$ cat config.mk
export PLATFORM = ihp-sg13g2
export DESIGN_NAME = demultiplexor_1in_2out
export DESIGN_NICKNAME = d
export VERILOG_FILES = /design/src/rtl/demultiplexor_1in_2out_pkg.sv /design/src/rtl/demux_out_buffer.sv /design/src/rtl/demultiplexor_1in_2out.sv
export SDC_FILE = /design/constraint.sdc
export NUM_CORES = 1
export LEC_CHECK = 0
export ABC_AREA = 0
export BUFFER_PORTS_ARGS = -buffer_cell sg13g2_buf_2
export CORE_MARGIN = 20
export CORE_UTILIZATION = 45
export CTS_CLUSTER_DIAMETER = 80
export CTS_CLUSTER_SIZE = 5
export DETAILED_ROUTE_END_ITERATION = 7
export PLACE_DENSITY = 0.68
export REMOVE_ABC_BUFFERS = 1
export SLEW_MARGIN = 20
export SYNTH_ARGS = -nofsm -noshare
export SYNTH_HDL_FRONTEND = slang
export SYNTH_HIERARCHICAL = 1
export SYNTH_SLANG_ARGS = --single-unit
$ cat constraint.sdc
create_clock -name clk -period 1.92 [get_ports clk]
set_input_delay 0.096 -clock clk [delete_from_list [all_inputs] [get_ports clk]]
set_output_delay 0.096 -clock clk [all_outputs]
set_load 0.02 [all_outputs]
$ cat src/rtl/demultiplexor_1in_2out_pkg.sv
// demultiplexor_1in_2out_pkg: shared widths, buffer depth and destination select encodings
package demultiplexor_1in_2out_pkg;
    localparam int   DB_DEFAULT = 16;
    localparam int   DEPTH      = 2;
    localparam logic SEL_A      = 1'b1;
    localparam logic SEL_B      = 1'b0;
endpackage

$ cat src/rtl/demux_out_buffer.sv
// demux_out_buffer: 2-entry output FIFO with valid/ready pop; slot 0 is always the head
module demux_out_buffer
    import demultiplexor_1in_2out_pkg::*;
#(
    parameter int W = DB_DEFAULT
) (
    input  logic         clk,
    input  logic         rst_n,
    input  logic         push,
    input  logic [W-1:0] din,
    output logic         full,
    output logic [W-1:0] dout,
    output logic         valid,
    input  logic         ready
);
    logic [W-1:0] r_s0;
    logic [W-1:0] r_s1;
    logic [1:0]   r_count;
    logic         w_push;
    logic         w_pop;

    assign full   = r_count == 2'(DEPTH);
    assign valid  = r_count != 2'd0;
    assign dout   = r_s0;
    assign w_push = push && !full;
    assign w_pop  = ready && valid;

    // Head slot is only rewritten when new data becomes head, so Salida holds its last value when empty
    always_ff @(posedge clk or negedge rst_n) begin
        if (!rst_n) begin
            r_s0    <= '0;
            r_s1    <= '0;
            r_count <= '0;
        end else begin
            r_count <= r_count + {1'b0, w_push} - {1'b0, w_pop};
            if (w_pop)
                r_s0 <= (r_count == 2'd2) ? r_s1 : (w_push ? din : r_s0);
            else if (w_push && r_count == 2'd0)
                r_s0 <= din;
            if (w_push && !w_pop && r_count == 2'd1)
                r_s1 <= din;
        end
    end
endmodule

$ cat src/rtl/demultiplexor_1in_2out.sv
// demultiplexor_1in_2out: steers one valid/ready input stream into one of two buffered outputs
module demultiplexor_1in_2out
    import demultiplexor_1in_2out_pkg::*;
#(
    parameter int DB = DB_DEFAULT
) (
    input  logic          clk,
    input  logic          rst_n,
    input  logic [DB-1:0] DatoIn,
    input  logic          Sel,
    input  logic          ValidIn,
    output logic          ReadyIn,
    output logic [DB-1:0] SalidaA,
    output logic          ValidA,
    input  logic          ReadyA,
    output logic [DB-1:0] SalidaB,
    output logic          ValidB,
    input  logic          ReadyB
);
    logic w_full_a;
    logic w_full_b;
    logic w_xfer;

    // Readiness comes from registered fill state only, never from the consumers' ready
    assign ReadyIn = (Sel == SEL_A) ? !w_full_a : !w_full_b;
    assign w_xfer  = ValidIn && ReadyIn;

    demux_out_buffer #(.W(DB)) u_buf_a (
        .clk   (clk),
        .rst_n (rst_n),
        .push  (w_xfer && Sel == SEL_A),
        .din   (DatoIn),
        .full  (w_full_a),
        .dout  (SalidaA),
        .valid (ValidA),
        .ready (ReadyA)
    );

    demux_out_buffer #(.W(DB)) u_buf_b (
        .clk   (clk),
        .rst_n (rst_n),
        .push  (w_xfer && Sel == SEL_B),
        .din   (DatoIn),
        .full  (w_full_b),
        .dout  (SalidaB),
        .valid (ValidB),
        .ready (ReadyB)
    );
endmodule
Word-level counts from Yosys, hierarchy flattened
Index checks and enable logic that the tools add are counted.

Multiply operators: 0. $add $sub $neg: 4. Div/mod/pow operators: 0. Bitwise gates (word level): 1. Multiplexer cells: 9. Eq/ne operators: 6. Reductions and logical operators: 25. Shift operators: 0. Order comparisons: 0.

Operators with widths (number): 16-bit 2-to-1 mux (8); 1-bit logical AND (13); 2-bit nonzero test (4); 3-bit by 1-bit != test with 1-bit output (second input constant) (2); 2-bit by 1-bit adder with 2-bit output (2); 2-bit by 1-bit equality test with 1-bit output (second input constant) (2); 2-bit equality test (second input constant) (2); 1-bit logical NOT (4); 2-bit logical NOT (2); 2-bit AND reduction (2); 2-bit by 1-bit subtractor with 2-bit output (2); 1-bit 2-to-1 mux (1); 1-bit inverter (1).

Memory bits (read-only): 0. Input bits: 22. Register bits: 68. Memories: 0. Memory bits (writable): 0. Latch bits: 0. Word-level logic and storage cells: 51.

Depth between registers and ports, before layout
Gate-level depths: netlist of the first run.

Depth after elaboration: 9. Mapped depth: 9. Mapped depth without buffers: 5.

By module
The synthesis of the first run kept the hierarchy.

Modules (own cells, without submodules): demux_out_buffer at u_buf_b (cells each 157, area each 3008.2 um^2, times used 1); demux_out_buffer at u_buf_a (cells each 157, area each 2973.8 um^2, times used 1); demultiplexor_1in_2out (cells each 6, area each 67.1 um^2, times used 1).

Worst setup path before layout of the first run
Ideal clock, no wire load.

Path kind: reg2reg. Start: register u_buf_a.r_count[1]. End: register u_buf_a.r_s1[10]. Library setup time: 0.122 ns. Path buffers: 3. Path slack: 0.481 ns. Data arrival time: 1.317 ns. Stages on the path, launching flop included: 9. Cells stage by stage: dfrbpq_1 nor2b_1 buf_1 buf_1 nor3_2 inv_1 nor3_2 buf_8 mux2_1.

Word-level cells in the longest chain between the ends: 8. Elaborated cells on any way between the ends: 12. Classes of those cells: 2 x eq/ne; 1 x mux; 9 x reduce/logical.

Ends and longest elaborated chain: from (decl) (RTL line demux_out_buffer.sv:18) `logic [1:0] r_count;`; from (signal assigned) (RTL line demux_out_buffer.sv:35) `r_count <= r_count + {1'b0, w_push} - {1'b0, w_pop};`; 2-bit equality test * (RTL line demux_out_buffer.sv:22) `assign full = r_count == 2'(DEPTH);`; via w_full_a (RTL line demultiplexor_1in_2out.sv:20) `logic w_full_a;`; 1-bit logical NOT * (RTL line demux_out_buffer.sv:25, demultiplexor_1in_2out.sv:25); 1-bit 2-to-1 mux (RTL line demultiplexor_1in_2out.sv:25) `assign ReadyIn = (Sel == SEL_A) ? !w_full_a : !w_full_b;`; 1-bit logical AND (RTL line demultiplexor_1in_2out.sv:26) `assign w_xfer = ValidIn && ReadyIn;`; 1-bit logical AND (RTL line demultiplexor_1in_2out.sv:31) `.push (w_xfer && Sel == SEL_A),`; 1-bit logical AND * (RTL line demux_out_buffer.sv:25) `assign w_push = push && !full;`; 1-bit logical AND * (2 in series) (RTL line demux_out_buffer.sv:40) `if (w_push && !w_pop && r_count == 2'd1)`; to (signal assigned) (RTL line demux_out_buffer.sv:41) `r_s1 <= din;`; to (decl) (RTL line demux_out_buffer.sv:17) `logic [W-1:0] r_s1;`.

Mark *: on every way through the listed nets, which the timed path passes. The rest lies on a longest branch. A chain may end at the register's enable or synchronous reset.

Worst setup path after layout of the first run
Start: register u_buf_b.r_count[0]. End: register u_buf_b.r_s0[6], in the netlist u_buf_b/dout[6].

Word-level cells in the longest chain between the ends: 9. Elaborated cells on any way between the ends: 15. Classes of those cells: 2 x eq/ne; 3 x mux; 10 x reduce/logical.

Ends and longest elaborated chain: from (decl) (RTL line demux_out_buffer.sv:18); from (signal assigned) (RTL line demux_out_buffer.sv:35); 2-bit equality test * (RTL line demux_out_buffer.sv:22); via w_full_b (RTL line demultiplexor_1in_2out.sv:21) `logic w_full_b;`; 1-bit logical NOT (RTL line demux_out_buffer.sv:25, demultiplexor_1in_2out.sv:25); 1-bit 2-to-1 mux (RTL line demultiplexor_1in_2out.sv:25); 1-bit logical AND (RTL line demultiplexor_1in_2out.sv:26); 1-bit logical AND (RTL line demultiplexor_1in_2out.sv:42) `.push (w_xfer && Sel == SEL_B),`; 1-bit logical AND (RTL line demux_out_buffer.sv:25); 1-bit logical AND (RTL line demux_out_buffer.sv:38) `else if (w_push && r_count == 2'd0)`; 2-bit nonzero test (no line); 2-bit AND reduction (no line); to (signal assigned) (RTL line demux_out_buffer.sv:37) `r_s0 <= (r_count == 2'd2) ? r_s1 : (w_push ? din : r_s0);`; to (signal assigned) (RTL line demux_out_buffer.sv:39) `r_s0 <= din;`; to (decl) (RTL line demux_out_buffer.sv:16) `logic [W-1:0] r_s0;`.

Marked as above.

==> results of run 1 <==
-- worst max path at each step --
stage	start	to	slack, ns
final	u_buf_b/r_count[0]$_DFF_PN0_	u_buf_b/dout[6]$_DFFE_PN0P_	0.29
after CTS	u_buf_b/r_count[0]$_DFF_PN0_	u_buf_b/dout[8]$_DFFE_PN0P_	0.30
after floorplan	u_buf_b/r_count[0]$_DFF_PN0_	u_buf_b/r_s1[0]$_DFFE_PN0P_	-0.37
after detailed placement	u_buf_b/r_count[0]$_DFF_PN0_	u_buf_b/dout[8]$_DFFE_PN0P_	0.31
after global routing	u_buf_b/r_count[0]$_DFF_PN0_	u_buf_b/dout[15]$_DFFE_PN0P_	0.1
after global placement	u_buf_b/r_count[0]$_DFF_PN0_	u_buf_b/r_s1[10]$_DFFE_PN0P_	0.42
-- cell families after synthesis --
kind of cell,after synthesis,share of synthesized area (%)
simple gates,83,12.8
compound gates,73,14.0
flops,68,55.1
buf+inv,62,7.92
mux,34,10.2
-- flip-flops by register name, summed over array words and instances (netlist names) --
name / flops
u_buf_b/dout: 16
u_buf_a/r_count: 2
u_buf_b/r_count: 2
u_buf_a/dout: 16
u_buf_a/r_s1: 16
u_buf_b/r_s1: 16
-- cell usage in the layout (no fill, tap or decap) --
cell type and count:
nand2b_2 1, buf_2 56, a221oi_1 32, buf_8 16
inv_2 1, dlygate4sd3_1 17, inv_4 1, mux2_1 34
buf_4 1, buf_1 41, a22oi_1 2, and2_1 2
nand3b_1 1, a21oi_2 1, nor2b_1 35, nor3_1 2
nand2b_1 34, nand3_1 1, inv_1 47, dfrbpq_1 68
a21oi_1 34, o21ai_1 4, nor3_2 2, nand2_1 2
or2_1 2, nor2b_2 1
-- power by group through the flow --
stage,registers [W],logic (W),clock network (W)
after CTS,0.00306,0.00130,0.00106
final,0.00305,0.00127,0.00105
after floorplan,0.00320,0.000584,0
after detailed placement,0.00307,0.00127,0
after global placement,0.00306,0.00125,0
after global routing,0.00311,0.00140,0.00112
-- per-layer routing --
layer,share of wire [%],track usage (%),vias up
Metal5,0,0,-
Metal4,1.2,0,0
Metal3,47,11.1,33
Metal2,52,15.6,1202
Metal1,-,-,1378
-- stage by stage --
| step | instances | util, % | worst slack [ns] |
|---|---|---|---|
| after floorplan | 295 | - | -0.366 |
| after global placement | 392 | 51.9 | 0.415 |
| after detailed placement | 392 | 51.9 | 0.312 |
| after CTS | 437 | 57.6 | 0.302 |
| after global routing | 438 | 57.7 | 0.0997 |
| final | 438 | 57.7 | 0.294 |
-- area by class of cell --
class                      instances  area (sq um)  area share, %
clock buffer                      17           392           5.35
clock inverter                    12          65.3          0.892
inverter                          37           209           2.85
multi-input combinational        190          2240           30.6
sequential                        68          3330           45.5
timing repair buffer             114          1080           14.8
-- worst max-delay path, delay by kind of cell, from the launching register on --
kind            cells  cell delay [ns]
compound gates      2             0.33
buf+inv             1             0.20
flops               1             0.23
mux                 1             0.19
simple gates        2             0.53
==> flow_summary_export.csv, run 1 <==
group,metric,value,unit
detailed_routing,wl_metal2,5890,um
power,pwr_density_cell,734,mW/mm^2
detailed_routing,drc,0,
clocking,numCtsBuffers,17,
worst_setup_path,reg2reg_setup_slack,0.29,ns
power,finalPower,0.00537,W
grt,grt_first_pass_wirelength,17800,um
clocking,post_cts_resized,0,
timing,period_share,84.7,%
clocking,cts_buffer_depth,2,
worst_setup_path,arrival,1.82,ns
timing,setup_tns,0,ns
detailed_routing,dr_total_vias,2613,
layout,fillerInstances,671,
grt,grt_usage,6.55,%
clocking,holdBufCountCts,16,
synthesis,synth_commonest_cells,"68 x dfrbpq_1, 35 x inv_1, 35 x nor2b_1",
place,gp_congestion,0.525,
worst_setup_path,reg2regPathDepth,6,
floorplan,rows,29,
floorplan,die_area,0.0243,sq mm
status,violations,"fanout limit",
synthesis,synthCells,320,
power,vdd_drop_max,4.92,mV
synthesis,syn_avg_cell_area,18.9,sq um
clocking,cts_tree,"done",
synthesis,synth_top_cell_by_area,"dfrbpq_1",
timing,clock_skew,0.00465,ns
layout,nNetsFinal,450,
power,p_sw,0.00131,W
synthesis,synth.top_cells.by_area,"dfrbpq_1 55%, mux2_1 10%, a221oi_1 7.7%, nor2b_1 5.2%, a21oi_1 5.1%",
power,p_int,0.00407,W
timing,hold_ws,0.110,ns
grt,antenna_found_initial,0,
floorplan,start_util,47.7,%
worst_hold_path,min_from,"ReadyB",
timing,fmaxAchievable,615,MHz
worst_setup_path,r2r-end,"u_buf_b/dout[6]$_DFFE_PN0P_",
place,place_area,0.00658,sq mm
place,io_buffers,56,
power,p_sw_share,24.3,%
worst_hold_path,hp-class,"in2reg",
power,p_clk_share,19.6,%
timing,finalHoldViolations,0,
floorplan,dieWidth,156,um
timing,relSlewSlack,84.2,%
timing,setup_violations,0,
floorplan,core-area,0.0127,sq mm
layout,design_area,0.00732,sq mm
timing,tightest_slew,0.397,ns
status,outcome,"complete, but fails checks",
synthesis,ys_dominant_reg_cell,"dfrbpq_1",
detailed_routing,drt-wirelength-per-cell,25.9,um
synthesis,ys_ff_latch,68,
place,dp_hpwl,8500,um
clocking,h-tree-depth,4,
worst_setup_path,startpoint_type,"flip-flop",
worst_setup_path,critical_path_class,"reg2reg",
layout,drive_gt1_share,18.3,%
timing,rsz0062_at_grt,"false",
synthesis,ys_types,25,
synthesis,yosys_warnings,5,
synthesis,syn_area,0.00605,sq mm
worst_setup_path,crit_fanout,8,
power,p_leak,385,nW
synthesis,synth_most_common_cell,"dfrbpq_1",
worst_setup_path,cp_cell_sequence,"nor2b_1 > nor3_1 > mux2_1 > a22oi_1 > buf_1 > a221oi_1",
clocking,clock_latency,0.34,ns
power,p_seq_share,56.7,%
timing,drv_fanout,1,
worst_setup_path,rr_startpoint,"u_buf_b/r_count[0]$_DFF_PN0_",
worst_setup_path,cpPeakStageDelay,0.37,ns
worst_setup_path,cp-end-kind,"flip-flop",
detailed_routing,ant_nets,0,
detailed_routing,firstDrtPassIters,4,
timing,period_minus_slack,1.63,ns
detailed_routing,metal4_length,131,um
worst_hold_path,min_path_cells,3,
grt,overflow,0,
grt,grt_pass1_vias,2886,
clocking,cts_root_buf,"buf_4",
clocking,clock-sinks,68,
detailed_routing,drt_iter0_markers,136,
timing,drv_slew,0,
synthesis,yosysTopAreaCellShare,55.1,%
detailed_routing,routed_wirelength,11300,um
layout,n_antenna_cell,0,
clocking,postCtsSetupRepairBufs,0,
detailed_routing,wl_metal3,5320,um
floorplan,io_pins,57,
floorplan,die_y,156,um
worst_setup_path,critPathRequiredTime,2.11,ns
worst_setup_path,crit_slowest_cell,"nor3_1",
grt,grt_max_degree,17,
synthesis,ys_seq_area_share,55.1,%
layout,syn_to_final_growth,21.0,%
clocking,clk_pin_slew,0.03,ns
detailed_routing,via_per_inst,5.97,
power,combPwrFrac,23.7,%
flow_run,max_cap_viol_count,0,
floorplan,tap_cells,0,
worst_hold_path,hold_end,"u_buf_b/r_count[1]$_DFF_PN0_",
Power figures use the tool's default switching activity.
==> run 2: changes to the inputs <==
--- a/config.mk
+++ b/config.mk
@@ -12,7 +12,7 @@
 export CTS_CLUSTER_DIAMETER = 80
 export CTS_CLUSTER_SIZE = 5
 export DETAILED_ROUTE_END_ITERATION = 7
-export PLACE_DENSITY = 0.68
+export PLACE_DENSITY = 0.71
 export REMOVE_ABC_BUFFERS = 1
 export SLEW_MARGIN = 20
 export SYNTH_ARGS = -nofsm -noshare
==> constraint.sdc (replaced) <==
create_clock -name clk -period 1.39 [get_ports clk]
set_input_delay 0.0695 -clock clk [delete_from_list [all_inputs] [get_ports clk]]
set_output_delay 0.0695 -clock clk [all_outputs]
set_load 0.02 [all_outputs]
==> run 2 against run 1 <==
Net effect: the flow still finishes with violations (fanout limit); utilization rose by 0.69 points; final area rose by 1.2%; sequential power rose by 38%; register-to-register slack got worse by 0.20 ns; non-clock buffer count rose by 7; first-iteration DRC count rose by 34%; setup slack got worse by 0.20 ns; die area did not move; sequential cell count did not move; critical endpoint is now u_buf_a/r_s1[14]$_DFFE_PN0P_; largest power group unchanged; highest routed layer is now Metal5.
==> flow_summary_export.csv, run 2 (synthesis gave the netlist of run 1 again) <==
group,metric,value,unit
timing,period_share,93.0,%
grt,grt_max_degree,17,
worst_setup_path,startpoint_type,"flip-flop",
layout,final_common_cell,"dfrbpq_1",
timing,period_minus_slack,1.29,ns
timing,tightest_slew,0.238,ns
clocking,numCtsBuffers,17,
worst_hold_path,min_path_cells,3,
timing,relSlewSlack,90.5,%
layout,mostFrequentLayoutCells,"68 x dfrbpq_1, 63 x buf_2, 47 x inv_1",
clocking,cts_root_buf,"buf_4",
worst_setup_path,cp-end-kind,"flip-flop",
detailed_routing,ant_nets,0,
power,pwr_density_cell,1010,mW/mm^2
floorplan,die_y,156,um
clocking,clock-sinks,68,
grt,overflow,0,
timing,finalHoldViolations,0,
clocking,clk_pin_slew,0.03,ns
layout,n_antenna_cell,0,
worst_hold_path,hp-class,"in2reg",
grt,grt_first_pass_wirelength,18200,um
clocking,cts_buffer_depth,2,
timing,setup_violations,0,
layout,nNetsFinal,457,
power,p_leak,380,nW
worst_setup_path,reg2regPathDepth,6,
detailed_routing,drc,0,
floorplan,io_pins,57,
layout,drive_gt1_share,20.0,%
place,dp_slack,0.0545,ns
floorplan,start_util,47.7,%
place,io_buffers,56,
grt,grt_usage,6.75,%
timing,setup_tns,0,ns
floorplan,tap_cells,0,
place,gp_congestion,0.494,
layout,syn_to_final_growth,22.4,%
clocking,clock_latency,0.33,ns
floorplan,die_area,0.0243,sq mm
worst_setup_path,critical_path_class,"reg2reg",
detailed_routing,firstDrtPassIters,4,
detailed_routing,drt_iter0_markers,182,
status,violations,"fanout limit",
worst_hold_path,min_from,"ReadyA",
grt,grt_pass1_vias,2707,
timing,clock_skew,0.00177,ns
grt,antenna_found_initial,0,
clocking,cts_tree,"done",
timing,fmaxAchievable,774,MHz
layout,design_area,0.00741,sq mm
detailed_routing,drt-wirelength-per-cell,26.7,um
worst_setup_path,reg2reg_setup_slack,0.1,ns
worst_hold_path,hold_end,"u_buf_a/r_count[1]$_DFF_PN0_",
status,outcome,"complete, but fails checks",
power,vdd_drop_max,12.0,mV
timing,setup_ws,0.0978,ns
detailed_routing,routed_wirelength,11900,um
floorplan,rows,29,
worst_setup_path,arrival,1.50,ns
worst_setup_path,critPathRequiredTime,1.60,ns
timing,drv_slew,0,
floorplan,dieWidth,156,um
worst_setup_path,rr_startpoint,"u_buf_a/r_count[1]$_DFF_PN0_",
floorplan,core-area,0.0127,sq mm
timing,drv_fanout,1,
worst_setup_path,r2r-end,"u_buf_a/r_s1[14]$_DFFE_PN0P_",
place,place_area,0.00663,sq mm
flow_run,max_cap_viol_count,0,
place,dp_hpwl,9060,um
clocking,h-tree-depth,4,
timing,hold_ws,0.0247,ns
detailed_routing,via_per_inst,6.01,
power,finalPower,0.00746,W
worst_setup_path,crit_fanout,8,
detailed_routing,dr_total_vias,2673,
run 2: power breakdown:
part	switching [W]	internal [W]	total, W
clock network	0.000554	0.000892	0.00145
logic	0.000952	0.000852	0.00180
registers	0.000323	0.00389	0.00421
total	0.00183	0.00564	0.00746
run 2: metal layers:
metal,GRT usage [%],routed length (um)
Metal2,17.0,6370
Metal4,0,245
Metal5,0,2
Metal3,10.8,5270
run 2: critical path, cell delays in order, from the launching register on:
cell      delay, ns
dfrbpq_1       0.23
nor2b_1        0.12
nor3_2         0.19
inv_1          0.09
nor3_2         0.16
buf_2          0.19
mux2_1         0.19
run 2: how the worst max path moves through the flow:
stage | slack (ns) | start | to
final | 0.1 | u_buf_a/r_count[1]$_DFF_PN0_ | u_buf_a/r_s1[14]$_DFFE_PN0P_
after global routing | -0.005 | u_buf_a/r_count[0]$_DFF_PN0_ | u_buf_a/r_s1[11]$_DFFE_PN0P_
after CTS | 0.04 | u_buf_b/r_count[1]$_DFF_PN0_ | u_buf_b/dout[3]$_DFFE_PN0P_
after detailed placement | 0.05 | u_buf_b/r_count[1]$_DFF_PN0_ | u_buf_b/dout[3]$_DFFE_PN0P_
after global placement | 0.11 | u_buf_a/r_count[1]$_DFF_PN0_ | u_buf_a/dout[10]$_DFFE_PN0P_
after floorplan | -0.90 | u_buf_b/r_count[0]$_DFF_PN0_ | u_buf_b/r_s1[0]$_DFFE_PN0P_
run 2: final cells by class:
cell class | count | area [sq um]
timing repair buffer | 121 | 1160
clock inverter | 12 | 65.3
inverter | 37 | 209
multi-input combinational | 190 | 2250
clock buffer | 17 | 392
fill | 668 | 5270
sequential | 68 | 3330
run 2: per-stage QoR:
stage	std cells	utilization, %
after floorplan	295	-
after global placement	396	52.3
after detailed placement	396	52.3
after CTS	443	58.2
after global routing	445	58.4
final	445	58.4
run 2: what timing repair did:
action                     in CTS  in global routing
hold endpoints to repair       40                  0
resized for setup               0                  2
hold buffers                   18                  0
setup endpoints to repair       0                 54
setup buffers                   0                  2
==> run 3: changes to the inputs <==
--- a/config.mk
+++ b/config.mk
@@ -7,12 +7,13 @@
 export LEC_CHECK = 0
 export ABC_AREA = 0
 export BUFFER_PORTS_ARGS = -buffer_cell sg13g2_buf_2
+export CAP_MARGIN = 25
 export CORE_MARGIN = 20
 export CORE_UTILIZATION = 45
 export CTS_CLUSTER_DIAMETER = 80
 export CTS_CLUSTER_SIZE = 5
 export DETAILED_ROUTE_END_ITERATION = 7
-export PLACE_DENSITY = 0.71
+export PLACE_DENSITY = 0.68
 export REMOVE_ABC_BUFFERS = 1
 export SLEW_MARGIN = 20
 export SYNTH_ARGS = -nofsm -noshare
==> constraint.sdc (replaced) <==
create_clock -name clk -period 1.6 [get_ports clk]
set_input_delay 0.08 -clock clk [delete_from_list [all_inputs] [get_ports clk]]
set_output_delay 0.08 -clock clk [all_outputs]
set_load 0.02 [all_outputs]
==> run 3 against run 2 <==
Net effect: the flow still finishes with violations (fanout limit); first-iteration DRC count decreased by 12%; sequential cell count did not move; utilization fell by 0.49 points; final area shrank 0.83%; sequential power down 13%; highest routed layer is now Metal4.
==> flow_summary_export.csv, run 3 (synthesis gave the netlist of run 1 again) <==
group,metric,value,unit
status,outcome,"complete, but fails checks",
status,violations,"fanout limit",
detailed_routing,drt-wirelength-per-cell,26.4,um
grt,grt_first_pass_wirelength,18400,um
worst_setup_path,reg2regPathDepth,6,
timing,drv_fanout,1,
clocking,cts_root_buf,"buf_4",
worst_setup_path,critPathRequiredTime,1.83,ns
floorplan,rows,29,
layout,nNetsFinal,453,
clocking,cts_buffer_depth,2,
detailed_routing,drc,0,
worst_setup_path,crit_buf_inv,2,
detailed_routing,ant_nets,0,
floorplan,io_pins,57,
worst_setup_path,crit_cells,6,
place,place_area,0.00661,sq mm
layout,design_area,0.00734,sq mm
detailed_routing,metal4_length,320,um
floorplan,start_util,47.7,%
worst_setup_path,rr_startpoint,"u_buf_a/r_count[1]$_DFF_PN0_",
clocking,postCtsSetupRepairBufs,0,
layout,drive_gt1_share,18.6,%
timing,relSlewSlack,87.4,%
worst_setup_path,r2r-end,"u_buf_a/r_s1[15]$_DFFE_PN0P_",
worst_setup_path,crit_slowest_cell,"buf_1",
power,p_leak,383,nW
worst_setup_path,startpoint_type,"flip-flop",
timing,period_minus_slack,1.42,ns
floorplan,core-area,0.0127,sq mm
place,dp.cells,395,
grt,antenna_found_initial,0,
timing,finalHoldViolations,0,
timing,period_share,88.6,%
worst_setup_path,cp_cell_sequence,"nor2b_1 > nor3_2 > inv_1 > nor3_2 > buf_1 > mux2_1",
worst_setup_path,reg2reg_setup_slack,0.18,ns
clocking,clock-sinks,68,
detailed_routing,via_per_inst,6.16,
detailed_routing,routed_wirelength,11700,um
worst_setup_path,cpPeakStageDelay,0.25,ns
timing,rsz0062_at_grt,"false",
power,pwr_density_cell,881,mW/mm^2
layout,fillerInstances,676,
layout,mostFrequentLayoutCells,"68 x dfrbpq_1, 58 x buf_2, 47 x inv_1",
timing,setup_violations,0,
grt,grt_pass1_vias,2837,
floorplan,die_y,156,um
grt,grt_usage,6.80,%
clocking,numCtsBuffers,17,
place,io_buffers,56,
timing,clock_skew,0.00658,ns
worst_setup_path,cp-end-kind,"flip-flop",
worst_hold_path,hp-class,"in2reg",
clocking,cts_tree,"done",
place,dp_slack,0.204,ns
power,finalPower,0.00647,W
grt,overflow,0,
layout,n_antenna_cell,0,
detailed_routing,wl_metal2,6180,um
layout,syn_to_final_growth,21.4,%
grt,grt_max_degree,17,
worst_setup_path,critical_path.startpoint,"u_buf_a/r_count[1]$_DFF_PN0_",
worst_setup_path,worstSetupEndpoint,"u_buf_a/r_s1[15]$_DFFE_PN0P_",
worst_hold_path,min_path_cells,3,
floorplan,tap_cells,0,
clocking,post_cts_resized,0,
worst_setup_path,crit_fanout,8,
floorplan,dieWidth,156,um
layout,fin_cells,441,
clocking,clock_latency,0.34,ns
detailed_routing,wl_metal3,5170,um
flow_run,max_cap_viol_count,0,
detailed_routing,drt_iter0_markers,160,
layout,final_common_cell,"dfrbpq_1",
worst_setup_path,arrival,1.64,ns
timing,setup_ws,0.182,ns
timing,tightest_slew,0.317,ns
place,dp_hpwl,8850,um
power,vdd_drop_max,8.65,mV
timing,fmaxAchievable,705,MHz
worst_setup_path,critical_path_class,"reg2reg",
clocking,holdBufCountCts,17,
detailed_routing,dr_total_vias,2717,
clocking,h-tree-depth,4,
clocking,clk_pin_slew,0.03,ns
floorplan,die_area,0.0243,sq mm
timing,drv_slew,0,
detailed_routing,firstDrtPassIters,4,
layout,final_util,57.9,%
worst_setup_path,path_common_cell,"nor3_2",
place,gp_congestion,0.521,
worst_setup_path,path_delay_family,"simple AND/OR/NAND/NOR gates",
run 3: cell types whose count changed in the layout (fill, tap and decap cells not counted), sizes merged:
cell	change
dlygate4sd3	-1
buf	-3
run 3: per-stage QoR:
step                      TNS (ns)  hold WS, ns
after floorplan             -24.10        0.161
after global placement           0        0.289
after detailed placement         0        0.288
after CTS                        0       0.0117
after global routing             0      0.00337
final                            0       0.0116
run 3: how the worst min path moves through the flow:
stage | startpoint | endpoint | slack [ns]
2_1_floorplan | ReadyA | u_buf_a/r_count[1]$_DFF_PN0_ | 0.16
3_3_place_gp | u_buf_b/dout[2]$_DFFE_PN0P_ | u_buf_b/dout[2]$_DFFE_PN0P_ | 0.29
3_5_place_dp | u_buf_b/dout[4]$_DFFE_PN0P_ | u_buf_b/dout[4]$_DFFE_PN0P_ | 0.29
4_1_cts | ReadyB | u_buf_b/dout[15]$_DFFE_PN0P_ | 0.01
5_1_grt | ReadyB | u_buf_b/dout[15]$_DFFE_PN0P_ | 0.003
6_report | ReadyB | u_buf_b/dout[15]$_DFFE_PN0P_ | 0.01
run 3: tightest hold or removal path, stage by stage:
cell      delay (ns)
buf_2           0.07
nor2b_1         0.10
a221oi_1        0.07
run 3: cell type report:
type	instances	area (sq um)	area share (%)
inverter	37	209	2.84
multi-input combinational	190	2240	30.5
clock inverter	12	65.3	0.889
clock buffer	17	392	5.34
timing repair buffer	117	1110	15.1
sequential	68	3330	45.4
run 3: routing by layer:
metal   vias up  share of wire [%]  track usage (%)
Metal5        -                  0                0
Metal2     1259                 53             17.5
Metal1     1388                  -                -
Metal3       70                 44             10.5
Metal4        0                2.7                0
run 3: report_power, final:
group          switching (W)  internal (W)  total, W
clock network       0.000483      0.000776   0.00126
logic               0.000815      0.000730   0.00155
registers           0.000284       0.00338   0.00366
